[src/rtl/check_node_ms.sv]
`default_nettype none
// ============================================================================
// check_node_ms : serial min-sum LDPC check node (min1/min2/idx/parity scan)
// Rev 1.0
// ============================================================================
module check_node_ms #(
    parameter int weight = 6,
    parameter int length = 15,
    parameter int OFFSET = 0
) (
    input  logic                     clk,
    input  logic                     rst,
    input  logic [weight*length-1:0] variable_value_input,
    input  logic [weight-1:0]        variable_enable_input,
    output logic [weight*length-1:0] check_value_output,
    output logic [weight-1:0]        check_enable_output,
    output logic                     syndrome,
    output logic                     busy
);

    localparam int            MW      = length - 1;
    localparam int            CW      = (weight > 1) ? $clog2(weight) : 1;
    localparam logic [MW-1:0] MAG_MAX = {MW{1'b1}};
    localparam logic [MW-1:0] OFF     = MW'(OFFSET);
    localparam logic [CW-1:0] LAST    = CW'(weight - 1);

    typedef enum logic [1:0] {
        IDLE   = 2'd0,
        SCAN   = 2'd1,
        OUTPUT = 2'd2,
        HOLD   = 2'd3
    } state_t;

    state_t            state;
    logic [length-1:0] msg [weight];
    logic [MW-1:0]     min1;
    logic [MW-1:0]     min2;
    logic [CW-1:0]     idx;
    logic [CW-1:0]     cnt;
    logic              parity;

    logic [length-1:0]        cur;
    logic [length-1:0]        cur_abs;
    logic [MW-1:0]            cur_mag;
    logic [weight*length-1:0] out_next;

    // The most negative code has no positive twin; it saturates to MAG_MAX.
    always_comb begin
        cur     = msg[cnt];
        cur_abs = cur[length-1] ? -cur : cur;
        cur_mag = cur_abs[length-1] ? MAG_MAX : cur_abs[MW-1:0];
    end

    generate
        for (genvar i = 0; i < weight; i++) begin : g_out
            logic [MW-1:0]     m;
            logic [MW-1:0]     m_off;
            logic [length-1:0] pos;
            logic [length-1:0] val;
            always_comb begin
                m     = (idx == CW'(i)) ? min2 : min1;
                m_off = (m > OFF) ? (m - OFF) : '0;
                pos   = {1'b0, m_off};
                val   = (parity ^ msg[i][length-1]) ? -pos : pos;
            end
            assign out_next[i*length +: length] = val;
        end
    endgenerate

    assign busy = (state != IDLE);

    always_ff @(posedge clk or negedge rst) begin
        if (!rst) begin
            state               <= IDLE;
            min1                <= '0;
            min2                <= '0;
            idx                 <= '0;
            cnt                 <= '0;
            parity              <= 1'b0;
            check_value_output  <= '0;
            check_enable_output <= '0;
            syndrome            <= 1'b0;
            for (int i = 0; i < weight; i++) begin
                msg[i] <= '0;
            end
        end else begin
            case (state)
                IDLE: begin
                    if (&variable_enable_input) begin
                        for (int i = 0; i < weight; i++) begin
                            msg[i] <= variable_value_input[i*length +: length];
                        end
                        min1   <= MAG_MAX;
                        min2   <= MAG_MAX;
                        idx    <= '0;
                        cnt    <= '0;
                        parity <= 1'b0;
                        state  <= SCAN;
                    end
                end
                SCAN: begin
                    // Strict compares: the earliest of equal magnitudes keeps min1.
                    if (cur_mag < min1) begin
                        min2 <= min1;
                        min1 <= cur_mag;
                        idx  <= cnt;
                    end else if (cur_mag < min2) begin
                        min2 <= cur_mag;
                    end
                    parity <= parity ^ cur[length-1];
                    cnt    <= cnt + CW'(1);
                    if (cnt == LAST) begin
                        state <= OUTPUT;
                    end
                end
                OUTPUT: begin
                    check_value_output  <= out_next;
                    syndrome            <= parity;
                    check_enable_output <= '1;
                    state               <= HOLD;
                end
                HOLD: begin
                    if (variable_enable_input == '0) begin
                        check_enable_output <= '0;
                        state               <= IDLE;
                    end
                end
                default: state <= IDLE;
            endcase
        end
    end

endmodule
`default_nettype wire

[config.mk]
export PLATFORM = asap7
export DESIGN_NAME = check_node_ms
export DESIGN_NICKNAME = d
export VERILOG_FILES = /design/src/rtl/check_node_ms.sv
export SDC_FILE = /design/constraint.sdc
export NUM_CORES = 1
export LEC_CHECK = 0
export BUFFER_PORTS_ARGS = -buffer_cell BUFx4_ASAP7_75t_R
export CAP_MARGIN = 30
export CORE_AREA = 1.2 1.2 25.7 25.9
export CORNER = WC
export DETAILED_ROUTE_END_ITERATION = 12
export DIE_AREA = 0 0 26.9 27.1
export PLACE_DENSITY = 0.64
export SETUP_SLACK_MARGIN = 2.0
export SLEW_MARGIN = 20
export SYNTH_ARGS = -nofsm -noshare
export SYNTH_HDL_FRONTEND = slang
export SYNTH_SLANG_ARGS = --single-unit
[constraint.sdc]
# times in ps, capacitances in fF
create_clock -name clk -period 2860 [get_ports clk]
set_input_delay 858 -clock clk [delete_from_list [all_inputs] [get_ports clk]]
set_output_delay 858 -clock clk [all_outputs]
set_load 1 [all_outputs]
==> results of run 1 <==
==> logic make-up after synthesis <==
family | synth area share (%)
DFF | 37.0
adders and majority gates | 0.584
AOI/OAI and AO/OA | 27.3
xor gates and xnor gates | 6.87
buffers and inverters | 8.19
and+or+nand+nor | 20.1
other | 0.0195
==> synthesized netlist by cell type (3+ instances only) <==
cell type and instances:
OA211x2 43, BUFx3 8, AO221x1 12, BUFx12f 4
OR5x1 3, AND2x2 161, NOR2x1 100, AOI221x1 3
AND4x1 27, MAJx2 10, OR4x1 18, BUFx4f 3
XOR2x2 34, AOI21x1 49, AOI211x1 10, XNOR2x2 60
AO21x1 312, OR2x2 32, AND3x1 62, BUFx2 109
AO211x2 3, OR3x1 29, NAND2x1 52, OAI21x1 28
BUFx6f 8, DFFASRHQNx1 219, INVx1 161, OA22x2 3
NOR3x1 6, OA21x2 121, OA31x2 4
==> worst max-delay path by stage <==
stage | startpoint | end | slack [ps] | depth (start not counted)
after CTS | variable_enable_input[1] | msg[72]$_DFFE_PN0P_ | 1434 | 8
after floorplan | variable_enable_input[1] | msg[22]$_DFFE_PN0P_ | 1649 | 8
after global placement | variable_enable_input[1] | msg[72]$_DFFE_PN0P_ | 1321 | 8
after global routing | variable_enable_input[1] | msg[72]$_DFFE_PN0P_ | 1411 | 10
final | variable_enable_input[1] | msg[72]$_DFFE_PN0P_ | 1420 | 10
after detailed placement | variable_enable_input[1] | msg[57]$_DFFE_PN0P_ | 1309 | 8
==> sequential cells by signal, summed over array words and instances (netlist names) <==
register	cells
state	2
min2	14
check_enable_output	1
parity	1
min1	14
cnt	3
msg	90
check_value_output	90
syndrome	1
idx	3
==> where the power goes <==
group / internal (mW) / switching (mW) / leakage, nW
clock network: 0.0307 / 0.0250 / 116
registers: 0.106 / 0.0225 / 570
logic: 0.180 / 0.160 / 2090
==> critical path, cell delays in order <==
cell and delay (ps):
BUFx4 29, AND4x1 45, AND3x1 58, AND3x1 110
BUFx6f 65, BUFx24 47, BUFx24 56, BUFx2 128
AND2x2 64, AO21x1 24
==> per-stage QoR <==
stage | hold slack (ps) | total power [mW] | instances | setup slack [ps] | util (%)
after global placement | 101 | 0.467 | 2189 | 1321 | 42.1
final | 101 | 0.527 | 2217 | 1420 | 43.2
after floorplan | 98.8 | 0.417 | 1932 | 1649 | -
after CTS | 102 | 0.526 | 2212 | 1434 | 43.0
after detailed placement | 102 | 0.471 | 2189 | 1309 | 42.1
after global routing | 104 | 0.547 | 2217 | 1411 | 43.2
==> cell type report <==
| type | instances | area (um2) | share of cell area [%] |
|---|---|---|---|
| timing repair buffer | 214 | 22.8 | 8.91 |
| tap | 180 | 5.25 | 2.05 |
| clock buffer | 21 | 5.38 | 2.10 |
| multi-input combinational | 1199 | 123 | 48.0 |
| tie | 219 | 9.58 | 3.73 |
| clock inverter | 2 | 0.146 | 0.0568 |
| inverter | 163 | 7.19 | 2.80 |
| sequential | 219 | 83.0 | 32.4 |
==> metal layers <==
layer / global-route usage, % / share of wire, % / vias to the layer above
M1: - / - / 6179
M2: 21.9 / 42 / 9266
M3: 17.1 / 47 / 967
M4: 2.51 / 9.9 / 99
M5: 0.965 / 1.6 / 0
M6: 0 / 0 / 0
M7: 0 / 0 / -
==> metrics list, run 1 <==
* Buffers inserted during post-CTS setup optimization: 0
* Cell area after placement: 249 um2
* Fin area: between 200 and 300 um2
- The repair_antennas step left the layout with diodes totalling 0.
- For this configuration, the core starts out at a cell density of 37.9%.
- Max-cap violations in this run came to 0.
- Cells with a size suffix above 1 make up 35.3% of the layout.
* Setup TNS Final: 0 ps
- Crit Path Class: in2reg
- The final critical path takes up between 50% and 60% of the cycle.
* CTS tree: done
- Counting the buffers created by CTS gives 15.
* Number of vias per cell: 7.45
- Power spread over the standard cell area amounts to between 2000 and 2500 mW/mm2.
* Worst-case clock buffer depth: 3
- Share of Yosys cell area claimed by the top area cell type: a little under two fifths
- Commonest register cell after synthesis: DFFASRHQNx1
- The initialized floorplan defines 90 standard-cell rows.
* Total M4 wirelength after detailed routing: 536 um
- Post-synthesis async set-or-reset flop share: 100%
* Capture point of the worst reg-to-reg path: idx[1]$_DFFE_PN0P_
- Maximum level of the CTS H-tree: 1
* Period minus WS final: about 1400 ps
- Number of cells on the worst reg-to-reg path: 14
* Count of unique library cells instantiated by Yosys: between 40 and 50
* Max-slew violation count: 0
- In this run the most critical hold path is launched from msg[53]$_DFFE_PN0P_.
- For this block, the initial DRC count from the detailed router was 524.
* Setup repair after global routing missed its margin: no
* Quantity of I/O buffers inserted on ports: 195
- Number of clock sinks: roughly 220
* Mapped Cells: 1714
- Residual antenna-violating net count after detailed routing: 0
- Area growth from synthesis to layout: 14.2%
- Final Hold Viols: 0
* Commonest non-fill, non-tap cell in the layout: AO21x1
- Status: completed
- Data arrival, critical path: 1522 ps
- Global-route wire length before repair: approximately 8300 um
* Chip height: 27.1 um
- The tree is rooted in a BUFx8.
- The worst setup path is launched from an input port.
* Largest net degree at the start of global routing: 106
* Worst voltage drop across the vdd grid: 0.632 mV
- Summed over all layers, the global routing overflow is 0.
- Sequential fraction of the synthesis area: 37.0%
- Ranked by total cell area, the synthesized netlist is headed by DFFASRHQNx1, AO21x1, AND2x2.
* Worst slew margin relative to its limit: 21.6%
- Hold Path Stages: 2
* WL per Instance: 2.45 um
* Number of global-route vias before repair: 14600
- For this run, design rule violations remaining after detail routing come to 0.
- The filler cells instantiated in the layout total around 3000.
- Pin placement for this block handled between 150 and 200 I/O pins.
- CTS Hold Bufs: 0
- Routed wire length: 5430 um
* CP endpoint kind: flip-flop
- M3 wire length: 2540 um
- Worst path required time: 2941 ps
- Before antenna repair, the detailed router went through 4 iterations.
- The startpoint identified for the worst register-to-register timing path is cnt[0]$_DFFE_PN0P_.
* Clock skew: approximately 10 ps
* Leak pwr: about 2800 nW
- Overall die width: 26.9 um
- Register bit total from synthesis: 219
- The mapped netlist covers 225 um2.
* Fmax achieved: 0.694 GHz
- The path class of the tightest hold or removal check is reg2reg.
- The die covers 729 um2.
* Clock insertion delay at the later pin of the skew report: 119 ps
- Post-Syn Area per Cell: 0.131 um2
* Worst min-delay path endpoint: msg[53]$_DFFE_PN0P_
* Worst-path clk slew: 22 ps
* Final net count: about 2100
* Post-DP HPWL: 4020 um
- After detailed routing, the wire length on M2 is between 2000 and 2500 um.
- CORE AREA: 593 um2
- Largest area contributor in the netlist: DFFASRHQNx1
- Across all register-to-register paths, the minimum setup slack is 1617 ps.
* Total number of vias: 16500
- Finish-stage setup viols: 0
- Synthesis warning total: 1
* Number of instances resized during post-cts repair: 0
- Leaving out fill and tap cells, the most frequent cells in the layout are AO21x1, DFFASRHQNx1, TIEHIx1.
- Critical path fanouts, max: a little over 50
* Actual slew at the worst max-slew pin: 251 ps
- Global routing consumed, over all layers together, 8.69% of the routing resources.
- Weighted congestion at the end of routability-driven global placement: 0.573
(Power assumes the default switching activity.)
==> inputs of run 2 (changes only) <==
--- a/config.mk
+++ b/config.mk
@@ -5,12 +5,13 @@
 export SDC_FILE = /design/constraint.sdc
 export NUM_CORES = 1
 export LEC_CHECK = 0
+export ABC_AREA = 1
 export BUFFER_PORTS_ARGS = -buffer_cell BUFx4_ASAP7_75t_R
 export CAP_MARGIN = 30
-export CORE_AREA = 1.2 1.2 25.7 25.9
+export CORE_AREA = 1.2 1.2 26.6 26.8
 export CORNER = WC
 export DETAILED_ROUTE_END_ITERATION = 12
-export DIE_AREA = 0 0 26.9 27.1
+export DIE_AREA = 0 0 27.8 28
 export PLACE_DENSITY = 0.64
 export SETUP_SLACK_MARGIN = 2.0
 export SLEW_MARGIN = 20
==> constraint.sdc (replaced) <==
# times in ps, capacitances in fF
create_clock -name clk -period 1385 [get_ports clk]
set_input_delay 415.5 -clock clk [delete_from_list [all_inputs] [get_ports clk]]
set_output_delay 415.5 -clock clk [all_outputs]
set_load 1 [all_outputs]
==> metrics list, run 2 <==
* Status: completed
- The worst setup path is launched from a flip-flop.
- Leaving out fill and tap cells, the most frequent cells in the layout are NOR2x1, AO21x1, INVx1.
* Post-Place Setup Slack: 190 ps (-1119 ps)
* Mapped Cells: 1917 (+12%)
- Setup repair after global routing left no endpoint under its margin.
- The number of DRC violations after detailed-routing iteration 0 was 438 (-16%).
- Period minus WS final: 1181 ps
* Ports placed on the boundary: 196 (unchanged)
- The max-cap check violation count was 0 (unchanged).
- The number of failing setup endpoints in the final timing report came to 0 (unchanged).
- Ratio of final minimum period to clock period: 85.2%
* Number of vias per cell: 6.61 (-11%)
- STA classifies the critical path endpoint as a flip-flop.
- The fraction of registers with async set or reset after synthesis was 100% (unchanged).
- Ranked by total cell area, the synthesized netlist is headed by DFFASRHQNx1, NOR2x1, AO21x1.
* Reg area: 83.0 um2 (unchanged)
- Number of fill cells in the layout: 3322 (+9.5%)
- Clock insertion delay at the later pin of the skew report: 122 ps (+3 ps)
- The warning count from the yosys run came to 1 (unchanged).
* Total number of placement rows: 94 (+4.4%)
- The number of routed nets with antenna violations is 0 (unchanged).
- The clock slew at the register clock pins of the worst setup and hold paths was 22 ps (about the same).
- Biggest registers after layout: check_value_output (90), msg (90)
- The cts-stage hold buffer count is 0 (unchanged).
* Register bit total from synthesis: 219 (unchanged)
- Setup TNS Final: 0 ps (unchanged)
- Critical path fanouts, max: 32 (-37%)
- The placer's final routability congestion estimate was 0.586 (+2.2%).
* Die area: 778 um2 (+6.8%)
* Clock skew: 10.3 ps (+0.277 ps)
- The tree is rooted in a BUFx8.
- Max-slew violation count: 0 (unchanged)
- Worst slew margin relative to its limit: 25.2% (+3.6 points)
- Synth cell count leaders: NOR2x1, AO21x1, INVx1
- The tightest min-delay check is of the reg2reg type.
- Share of Yosys cell area claimed by the top area cell type: 34.3% (-2.7 points)
- The sink count of the clock tree is 219 (unchanged).
- The count of input and output buffers came to 195 (unchanged).
- Count of unique library cells instantiated by Yosys: 41 (-8.9%)
- The area taken by multi-input logic gates was 139 um2 (+13%).
- Ratio of cells with drive above 1 in the final layout: 20.7% (-15 points)
* Post-route setup slack: 204 ps (-1215 ps)
* Data arrival, critical path: 1265 ps (-257 ps)
- Maximum level of the CTS H-tree: 1 (unchanged)
- Overall die width: 27.8 um (+3.3%)
* Worst path required time: 1469 ps (-1472 ps)
- For this run, the top clock speed supported by timing is 0.847 GHz.
* Number of instances resized during post-cts repair: 0 (unchanged)
- Largest area contributor in the netlist: DFFASRHQNx1
- The starting density of the core is 37.7% (-0.17 points).
- Routed wire length: 5530 um (+1.8%)
- The worst hold-check slack was 82.0 ps (-19.1 ps).
- # diodes: 0 (unchanged)
- The number of buffers inserted during clock tree synthesis is 16 (+1).
- Actual slew at the worst max-slew pin: 239 ps (-11.6 ps)
* Global-route wire length before repair: 8500 um (+3.0%)
* Post-DP HPWL: 4300 um (+7.0%)
- Total number of vias: 16600 (+0.58%)
- Number of global-route vias before repair: 15300 (+5.3%)
- WL per Instance: 2.20 um (-10%)
- Library cell with the highest instance count after synthesis: NOR2x1
- Hold Path Stages: 1 (-1)
- Sequential fraction of the synthesis area: 34.3% (-2.7 points)
- The number of design rule violations left after detail routing came to 0 (unchanged).
- The setup fix buffers added after clock tree synthesis came to 0 (unchanged).
- Area growth from synthesis to layout: 15.5%
* Largest net degree at the start of global routing: 87 (-18%)
- The critical path is of the reg2reg type.
- The post-synthesis average cell area is 0.126 um2 (-3.5%).
- The height of the die came to 28 um (+3.3%).
* CTS tree: done
* Final net count: 2367 (+11%)
- The depth of the worst register-to-register path was 20 (+6).
- Total routing usage reported by global routing: 8.43% (-0.26 points)
- Commonest non-fill, non-tap cell in the layout: NOR2x1
- Worst-case clock buffer depth: 3 (unchanged)
- Commonest register cell after synthesis: DFFASRHQNx1
- Netlist Area Pre-Place: 242 um2 (+7.9%)
* Total congestion overflow after global routing: 0 (unchanged)
* Number of iterations in the first detailed-routing pass: 4 (unchanged)
- Final Hold Viols: 0 (unchanged)
- CORE AREA: 643 um2 (+8.4%)
==> run 2: cell count changes after synthesis, sizes merged, moves of 20 or more <==
cell	delta
XOR2	+36
NAND2	+130
OR2	-26
NOR2	+281
XNOR2	-33
AND2	-117
OAI21	+90
OA211	-41
BUF	-23
NAND3	+55
AO21	-20
INV	+81
AND4	-26
OA21	-102
==> run 2: layout make-up <==
cell class	instances	share of cell area [%]
multi-input combinational	1344	49.7
sequential	219	29.7
timing repair buffer	225	8.55
inverter	244	3.85
tie	219	3.42
tap	236	2.46
clock buffer	23	2.13
clock inverter	4	0.229
==> run 2: logic make-up (layout without fill, tap and decap cells) <==
group,after synthesis,after routing,synth area share [%]
buf+inv,353,496,8.31
compound gates,496,496,20.4
fa+ha+maj,2,2,0.108
simple gates,747,747,30.4
xor+xnor,99,99,6.55
flops,219,219,34.3
other cells,1,219,0.0181
==> run 2: worst paths after layout <==
path	startpoint	slack [ps]	endpoint
max	cnt[1]$_DFFE_PN0P_	204	min2[13]$_DFFE_PN0P_
min	check_value_output[44]$_DFFE_PN0P_	82	check_value_output[44]$_DFFE_PN0P_
max reg2reg	cnt[1]$_DFFE_PN0P_	204	min2[13]$_DFFE_PN0P_
min reg2reg	check_value_output[44]$_DFFE_PN0P_	82	check_value_output[44]$_DFFE_PN0P_
max in group asynchronous	rst	852	msg[7]$_DFFE_PN0P_
min in group asynchronous	rst	299	check_value_output[57]$_DFFE_PN0P_
==> run 2: layer usage <==
metal	GRT usage (%)	share of wire, %	vias up	wire, um
M7	0	0	-	0
M4	2.13	8.3	104	456
M2	20.5	40	9184	2230
M6	0	0	0	0
M1	-	-	6529	-
M5	1.01	2.0	0	108
M3	17.4	49	790	2730
==> run 2: critical path: stages (launching register included) <==
cell	delay [ps]
DFFASRHQNx1	133
BUFx3	126
OAI21x1	47
NOR2x1	25
NOR2x1	28
OAI21x1	45
NOR2x2	52
NAND2x1	40
INVx1	23
AOI21x1	37
OAI21x1	58
NAND3x2	63
NOR2x2	29
OAI21x1	36
NOR2x1	38
NAND3x1	25
BUFx2	86
NAND3x1	44
NAND3x2	112
NAND2x1	36
NAND2x1	25
==> run 2: through the flow <==
step,cells,utilization [%],cell area (um2)
6_report,2514,43.5,280
5_1_grt,2514,43.5,280
4_1_cts,2508,43.3,278
3_5_place_dp,2481,42.2,271
3_3_place_gp,2481,42.2,271
2_1_floorplan,2135,-,252
Power of run 2 is left out: the tool's default activity adds up to more than one toggle a clock period on the data nets, which glitch-free logic cannot reach.
==> inputs of run 3 (changes only) <==
--- a/config.mk
+++ b/config.mk
@@ -10,9 +10,10 @@
 export CAP_MARGIN = 30
 export CORE_AREA = 1.2 1.2 26.6 26.8
 export CORNER = WC
+export CTS_CLUSTER_DIAMETER = 10
 export DETAILED_ROUTE_END_ITERATION = 12
 export DIE_AREA = 0 0 27.8 28
-export PLACE_DENSITY = 0.64
+export PLACE_DENSITY = 0.66
 export SETUP_SLACK_MARGIN = 2.0
 export SLEW_MARGIN = 20
 export SYNTH_ARGS = -nofsm -noshare
==> constraint.sdc (replaced) <==
# times in ps, capacitances in fF
create_clock -name clk -period 1045 [get_ports clk]
set_input_delay 313.5 -clock clk [delete_from_list [all_inputs] [get_ports clk]]
set_output_delay 313.5 -clock clk [all_outputs]
set_load 1 [all_outputs]
==> metrics list, run 3 (synthesis results as in run 2) <==
- In this run the worst setup path begins at cnt[1]$_DFFE_PN0P_.
- The transition time at the pin with the least slew margin was 271 ps (+31.6 ps).
* Number of vias per cell: 6.69 (+1.2%)
* Buffers inserted during post-CTS setup optimization: 0 (unchanged)
- Clk Tree Root Cell: BUFx8
- Total number of vias: 16900 (+1.6%)
- Hold Startpoint: check_value_output[14]$_DFFE_PN0P_
- M3 wire length: 2710 um (-0.73%)
- In this run the worst hold path is classified as reg2reg.
* Total routing usage reported by global routing: 8.51% (+0.079 points)
- Die area: 778 um2 (unchanged)
- The flow ran to the end, and the final reports show no timing, DRC or antenna violations.
* Ratio of cells with drive above 1 in the final layout: 21.1% (+0.39 points)
- The setup clock skew after layout was 14.0 ps (+3.68 ps).
- Fmax achieved: 0.999 GHz (+18%)
- The maximum fanout count along the critical path is 34 (+6.3%).
- Final net count: 2377 (+0.42%)
- The startpoint identified for the worst register-to-register timing path is cnt[1]$_DFFE_PN0P_.
* Residual antenna-violating net count after detailed routing: 0 (unchanged)
- Routed wire length: 5580 um (+0.89%)
- The data arrival time of the worst path is 1083 ps (-182 ps).
- Setup TNS Final: 0 ps (unchanged)
* CP Cell Sequence: BUFx6f -> NOR2x2 -> AOI22x1 -> AOI21x1 -> NOR2x1 -> BUFx3 -> NOR2x1 -> AND2x2 -> INVx2 -> OAI21x1 -> INVx1 -> AOI21x1 -> NOR2x1 -> NAND2x1 -> NOR2x1 -> NAND2x1 -> NOR2x1 -> NOR2x1 -> AOI21x1 -> BUFx5 -> NAND2x1 -> OA21x2
- Critical-path top delay cell: DFFASRHQNx1
* Biggest registers after layout: check_value_output (90), msg (90)
- Max-slew violation count: 0 (unchanged)
* DRC: 0 (unchanged)
- Maximum level of the CTS H-tree: 1 (unchanged)
- Chip height: 28 um (unchanged)
- TritonCTS built the clock tree.
- The relative slew slack came to 15.3% (-9.9 points).
* Largest net degree at the start of global routing: 84 (-3.4%)
- Startpoint type of the worst setup path: flip-flop
- Global-route wire length before repair: 8580 um (+0.86%)
- Period minus WS final: 1001 ps (-180 ps)
- Crit Path Class: reg2reg
- The starting density of the core was 37.7% (unchanged).
* Commonest non-fill, non-tap cell in the layout: NOR2x1
- Total M4 wirelength after detailed routing: 516 um (+13%)
- Iter 0 DRT Violations: 371 (-15%)
- The placer's final routability congestion estimate was 0.576 (-1.7%).
* Final Hold Viols: 0 (unchanged)
- Area growth from synthesis to layout: 15.6% (about the same)
- The area of the core is 643 um2 (unchanged).
- The total global routing overflow came to 0 (unchanged).
* Worst-path clk slew: 23 ps (about the same)
- The width of the die is 27.8 um (unchanged).
* Number of clock sinks: 219 (unchanged)
* # diodes: 0 (unchanged)
- Count of max-cap constraint violations: 0 (unchanged)
* Finish-stage setup viols: 0 (unchanged)
* Total number of placement rows: 94 (unchanged)
- The buffer depth of the longest clock path came to 3 (unchanged).
* Top cell by count, worst path: NOR2x1
* Setup repair after global routing missed its margin: no
- Post-DP HPWL: 4410 um (+2.7%)
- The delay of the slowest cell on the worst path is 115 ps (-18 ps).
- CP endpoint kind: flip-flop
- The clock insertion delay at the later pin of the skew report came to 124 ps (+3 ps).
- The number of top-level pins came to 196 (unchanged).
- Commonest cells after routing, fill and taps aside: NOR2x1, AO21x1, INVx1
* Number of global-route vias before repair: 15400 (+0.19%)
* Ratio of final minimum period to clock period: 95.8% (+11 points)
- Number of iterations in the first detailed-routing pass: 4 (unchanged)
* Worst path required time: 1127 ps (-342 ps)
* Highest layer used for signal routing: M5
- Quantity of I/O buffers inserted on ports: 195 (unchanged)
* Total clock buffers created by CTS: 16 (unchanged)
- The wire length the detailed router placed on M2 came to 2230 um (-0.22%).
- WL per Instance: 2.21 um (+0.49%)
run 3: changes by cell type in the layout (fill, tap and decap cells not counted), sizes merged:
cell | before | now
INV | 247 | 248
CKINVDC | 1 | 2
BUF | 248 | 256
run 3: path summary, 6_finish.rpt:
path / end / slack (ps) / depth (start not counted)
setup / recovery: min1[13]$_DFFE_PN0P_ / 44 / 22
hold / removal: check_value_output[14]$_DFFE_PN0P_ / 82 / 1
setup reg to reg: min1[13]$_DFFE_PN0P_ / 44 / 22
hold reg to reg: check_value_output[14]$_DFFE_PN0P_ / 82 / 1
max in group asynchronous: msg[28]$_DFFE_PN0P_ / 633 / 2
min in group asynchronous: check_value_output[60]$_DFFE_PN0P_ / 184 / 1
run 3: cell type report:
type	count	area, um2
Clock buffer	21	5.74
Timing Repair Buffer	235	23.8
Inverter	244	10.8
Clock inverter	6	1.12
Sequential cell	219	83.0
Tie cell	219	9.58
Tap cell	236	6.88
Fill cell	3308	363
Multi-Input combinational cell	1344	139
run 3: worst max-delay path, delay by kind of cell, from the launching register on:
kind            cells  cell delay, ps
simple gates       11             376
compound gates      6             184
flops               1             115
buf+inv             5             263
run 3: repair_timing:
action	CTS	global route
setup endpoints to repair	0	1
hold buffers	0	0
resized for setup	0	1
run 3: per-stage QoR:
step | hold WS [ps] | setup slack, ps | utilization, % | instance area [um2] | cells
finish | 82.3 | 44.3 | 43.6 | 280 | 2524
global route | 86.8 | 7.64 | 43.6 | 280 | 2524
CTS | 82.8 | 35.4 | 43.5 | 280 | 2522
detailed placement | 83.0 | 49.3 | 42.5 | 273 | 2495
global placement | 83.2 | 63.3 | 42.5 | 273 | 2495
floorplan | 79.1 | 166 | - | 252 | 2135
run 3: per-layer routing:
layer	up-vias	global-route usage, %
M1	6550	-
M2	9353	20.8
M3	870	17.1
M4	105	2.35
M5	0	1.24
M6	0	0
M7	-	0
Power of run 3 is left out for the same reason.
